[config.mk]
export PLATFORM = asap7
export DESIGN_NAME = edge_event_arbiter
export DESIGN_NICKNAME = d
export VERILOG_FILES = /design/src/rtl/edge_arb_pkg.sv /design/src/rtl/edge_detect_cell.sv /design/src/rtl/edge_event_arbiter.sv
export SDC_FILE = /design/constraint.sdc
export NUM_CORES = 1
export LEC_CHECK = 0
export ABC_AREA = 1
export BUFFER_PORTS_ARGS = -buffer_cell BUFx2_ASAP7_75t_R
export CAP_MARGIN = 20
export CORE_AREA = 2.5 2.5 8.7 8.9
export CORNER = TC
export DETAILED_ROUTE_END_ITERATION = 7
export DIE_AREA = 0 0 11.2 11.4
export HOLD_SLACK_MARGIN = 3.0
export MAX_ROUTING_LAYER = M5
export SETUP_SLACK_MARGIN = 20.0
export SYNTH_ARGS = -nofsm -noshare
export SYNTH_HDL_FRONTEND = slang
export SYNTH_SLANG_ARGS = --single-unit
[constraint.sdc]
# times in ps, capacitances in fF
create_clock -name clk -period 400 [get_ports clk]
set_clock_uncertainty 15 [all_clocks]
set_input_delay 20 -clock clk [delete_from_list [all_inputs] [get_ports clk]]
set_output_delay 20 -clock clk [all_outputs]
set_load 1 [all_outputs]
[src/rtl/edge_arb_pkg.sv]
// Shared defaults and helpers for the edge event arbiter.
package edge_arb_pkg;

  localparam int DEF_N    = 4;
  localparam int DEF_ID_W = 2;

  // Value prev_level takes in reset, so a level already high at release is an edge.
  localparam logic RESET_LEVEL = 1'b0;

  function automatic int rr_next(input int ptr, input int n);
    return (ptr >= n - 1) ? 0 : ptr + 1;
  endfunction

endpackage

[src/rtl/edge_detect_cell.sv]
// Per-channel rising-edge detector; rise is combinational (Mealy) against the registered previous level.
module edge_detect_cell
  import edge_arb_pkg::*;
(
  input  logic clk,
  input  logic reset,
  input  logic level,
  output logic rise
);

  logic prev_level;

  always_ff @(posedge clk or posedge reset) begin
    if (reset) prev_level <= RESET_LEVEL;
    else       prev_level <= level;
  end

  assign rise = level & ~prev_level;

endmodule

[src/rtl/edge_event_arbiter.sv]
// Latches rising edges on N level inputs and issues them one at a time, round-robin, over valid/ready.
// Optional OVF_DETECT_EN adds a sticky overflow flag for edges merged into an already-pending event.
module edge_event_arbiter
  import edge_arb_pkg::*;
#(
  parameter int N    = DEF_N,
  parameter int ID_W = DEF_ID_W
) (
  input  logic            clk,
  input  logic            reset,
  input  logic [N-1:0]    level,
  output logic            ev_valid,
  output logic [ID_W-1:0] ev_id,
  input  logic            ev_ready,
  output logic [N-1:0]    pending
`ifdef OVF_DETECT_EN
  ,
  output logic            overflow
`endif
);

  logic [N-1:0]    rise;
  logic [N-1:0]    grant;
  logic [ID_W-1:0] rr_ptr;
  logic [ID_W-1:0] winner;
  logic [ID_W-1:0] idx;
  logic            found;
  logic            load;

  for (genvar i = 0; i < N; i++) begin : g_cell
    edge_detect_cell u_cell (
      .clk   (clk),
      .reset (reset),
      .level (level[i]),
      .rise  (rise[i])
    );
  end

  // Search upward from rr_ptr over registered pending only; this cycle's edges wait a cycle.
  always_comb begin
    winner = '0;
    found  = 1'b0;
    idx    = '0;
    for (int k = 0; k < N; k++) begin
      idx = ID_W'((int'(rr_ptr) + k) % N);
      if (!found && pending[idx]) begin
        found  = 1'b1;
        winner = idx;
      end
    end
  end

  assign load = (~ev_valid | ev_ready) & found;

  always_comb begin
    grant = '0;
    for (int i = 0; i < N; i++)
      grant[i] = load && (winner == ID_W'(i));
  end

  always_ff @(posedge clk or posedge reset) begin
    if (reset) begin
      pending  <= '0;
      ev_valid <= 1'b0;
      ev_id    <= '0;
      rr_ptr   <= '0;
    end else begin
      // Set beats clear: an edge on the issuing channel re-arms it.
      pending <= rise | (pending & ~grant);
      if (load) begin
        ev_valid <= 1'b1;
        ev_id    <= winner;
        rr_ptr   <= ID_W'(rr_next(int'(winner), N));
      end else if (!ev_valid || ev_ready) begin
        ev_valid <= 1'b0;
      end
    end
  end

`ifdef OVF_DETECT_EN
  always_ff @(posedge clk or posedge reset) begin
    if (reset)                             overflow <= 1'b0;
    else if (|(rise & pending & ~grant))   overflow <= 1'b1;
  end
`endif

endmodule

==> results.cfg <==
[timing]
hold_viol_final = 0
post-route-min-period_ps = 331.9
maxSlewViolCount = 0
worst_slack_ps = 68.06
tns_ps = 0
tightest_slew_ps = 107.4
fin_crit_sh_pct = 82.99
fmax_mhz = 3013
grt_setup_unrepaired = no
slew_headroom_pct = 66.42
setup_viol = 0

[setup_path]
start_kind = flip-flop
timing.rr.end = pending[1]
arrival_ps = 344
cp.required_ps = 412
reg2reg_slack_ps = 68
cp_max_fo = 9
critPathKind = reg -> reg
r2r-start = rr_ptr[0]
end_kind = flip-flop
r2r_cells = 12

[finish]
final_cell_mix = BUFx2, OAI21x1, DFFASRHQNx1, TIEHIx1, INVx1
n_fill_cell = 191
nets = 146
final_common_cell = BUFx2
synthToLayoutAreaGrowth_pct = 29.58
drive_above_1_share_pct = 43.48
antenna_cells = 0

[clocking]
cts_post_setup_buffers_inserted = 0
clock_path_buffers = 2
clk_latency_ps = 41
path_clk_slew_ps = 24
htree_levels = 1
clkSinkCount = 13
cts_buffers = 3
cts_tree = built
post_cts_resized = 0
clock-root-buffer = BUFx2

[worst_hold_path]
min_path_cells = 4
hold_class = in -> reg
holdPathEnd = g_cell[1].u_cell.prev_level
hold_start = level[1]

[drt]
drc = 0
route.detailed.vias_per_inst = 4.885
drt_wl_total_um = 232
m2Wirelength_um = 73
m4WireLength_um = 20
vias = 889
first_iter_violations = 17
first_pass_iters = 2
wl_m3_um = 130
antenna_left = 0
detail_route.wl_per_cell_um = 1.275

[synth]
yosysWarnings = 1
synth_ff_type = DFFASRHQNx1
yosysSeqAreaShare_pct = 36.23
yosys.area.top_type = DFFASRHQNx1
synth_area_per_cell_sq_um = 0.1463
ys_types = 22
ys_top_cells_by_area = DFFASRHQNx1, OAI21x1, NAND2x2, NOR2x1, NAND3x1
syn_inst = 93
synth-seq-cells = 13
async_flop_share_pct = 100.0
synth_area_sq_um = 13.60
netlist.area_leader.share_pct = 36.23

[floorplan]
dieWidth_um = 11.20
core-area_sq_um = 36.57
dieHeight_um = 11.40
row_count = 22
design.die.area_sq_um = 127.7
io_pins = 14
start_util_pct = 37.20

[status]
status = finished clean

[grt]
grt_pass1_vias = 904
grt.total_usage_pct = 3.213
grt_max_degree = 14
grt_pass1_wl_um = 415
grt.overflow.total = 0

[placement]
place_ws_ps = 68.29
io_buffers = 13
gp_congestion = 0.4971
hpwlAfterDp_um = 196.9

[run]
max-cap-violations = 0
[registers in the layout, summed over array words and instances, names as in the netlist]
register and cells:
g_cell.u_cell.prev_level 4, pending 4, ev_id 2, rr_ptr 2
ev_valid 1
[routing by layer]
layer,up-vias,part of all wire [%],track usage (%)
M3,27,56,5.388
M2,491,31,4.343
M5,0,3.9,0.9363
M6,0,0,-
M1,359,-,-
M4,12,8.6,1.263
M7,-,0,-
[Yosys cell counts (2+ instances only)]
master	count
OAI21x1	13
NOR3x1	4
INVx4	2
NOR2x2	4
INVx2	5
NAND2x1	5
OA21x2	2
DFFASRHQNx1	13
NAND2x2	9
NAND3x1	4
INVx1	10
AOI21x1	4
NOR2x1	9
[final cells by class]
type | instances | area [sq um] | share of cell area, %
well taps | 44 | 1.283 | 7.279
clock buffers | 4 | 0.2916 | 1.654
repair buffers | 31 | 2.274 | 12.90
flip-flops and latches | 13 | 4.928 | 27.96
inverters | 18 | 1.006 | 5.707
multi-input cells | 59 | 7.275 | 41.27
tie cells | 13 | 0.5686 | 3.226
[repair_timing]
item                       in CTS  in global routing
hold endpoints to repair       22                  1
setup endpoints to repair       0                  0
hold buffers                   16                  1
[stage by stage]
stage | util [%] | cell area (sq um) | cells | hold slack (ps)
global route | 48.21 | 17.63 | 182 | 14.11
detailed placement | 44.02 | 16.10 | 161 | 12.26
finish | 48.21 | 17.63 | 182 | 14.86
global placement | 44.02 | 16.10 | 161 | 12.19
CTS | 48.01 | 17.55 | 181 | 3.064
floorplan | - | 14.13 | 105 | -5.376
[critical path, cell delays in order (launching register included)]
cell and delay (ps):
DFFASRHQNx1 58, BUFx3 37, NAND2x2 20, OAI21x1 24, NAND2x2 26, NOR2x1 26, NAND2x2 18, NAND2x2 11
NAND2x2 19, INVx4 14, NAND2x2 16, OAI21x1 17, NAND2x2 12
[kinds of logic (layout without fill, tap and decap cells)]
group                     Yosys count  in the layout  share of synthesized area (%)
other                               1             13                         0.3215
buffers and inverters              20             53                          9.968
and+or+nand+nor                    36             36                          33.01
xor gates and xnor gates            3              3                          3.751
DFF                                13             13                          36.23
AOI/OAI and AO/OA                  20             20                          16.72
[worst max path at each step]
stage	from	endpoint	slack, ps
6_report	rr_ptr[0]	pending[1]	68
5_1_grt	rr_ptr[0]	pending[1]	54
4_1_cts	rr_ptr[0]	pending[1]	67
3_5_place_dp	rr_ptr[0]	rr_ptr[1]	68
3_3_place_gp	rr_ptr[0]	pending[1]	72
2_1_floorplan	rr_ptr[0]	pending[1]	88
Power is not shown: default switching activity piles up to over one toggle a cycle in this logic, so the estimate is an artifact.
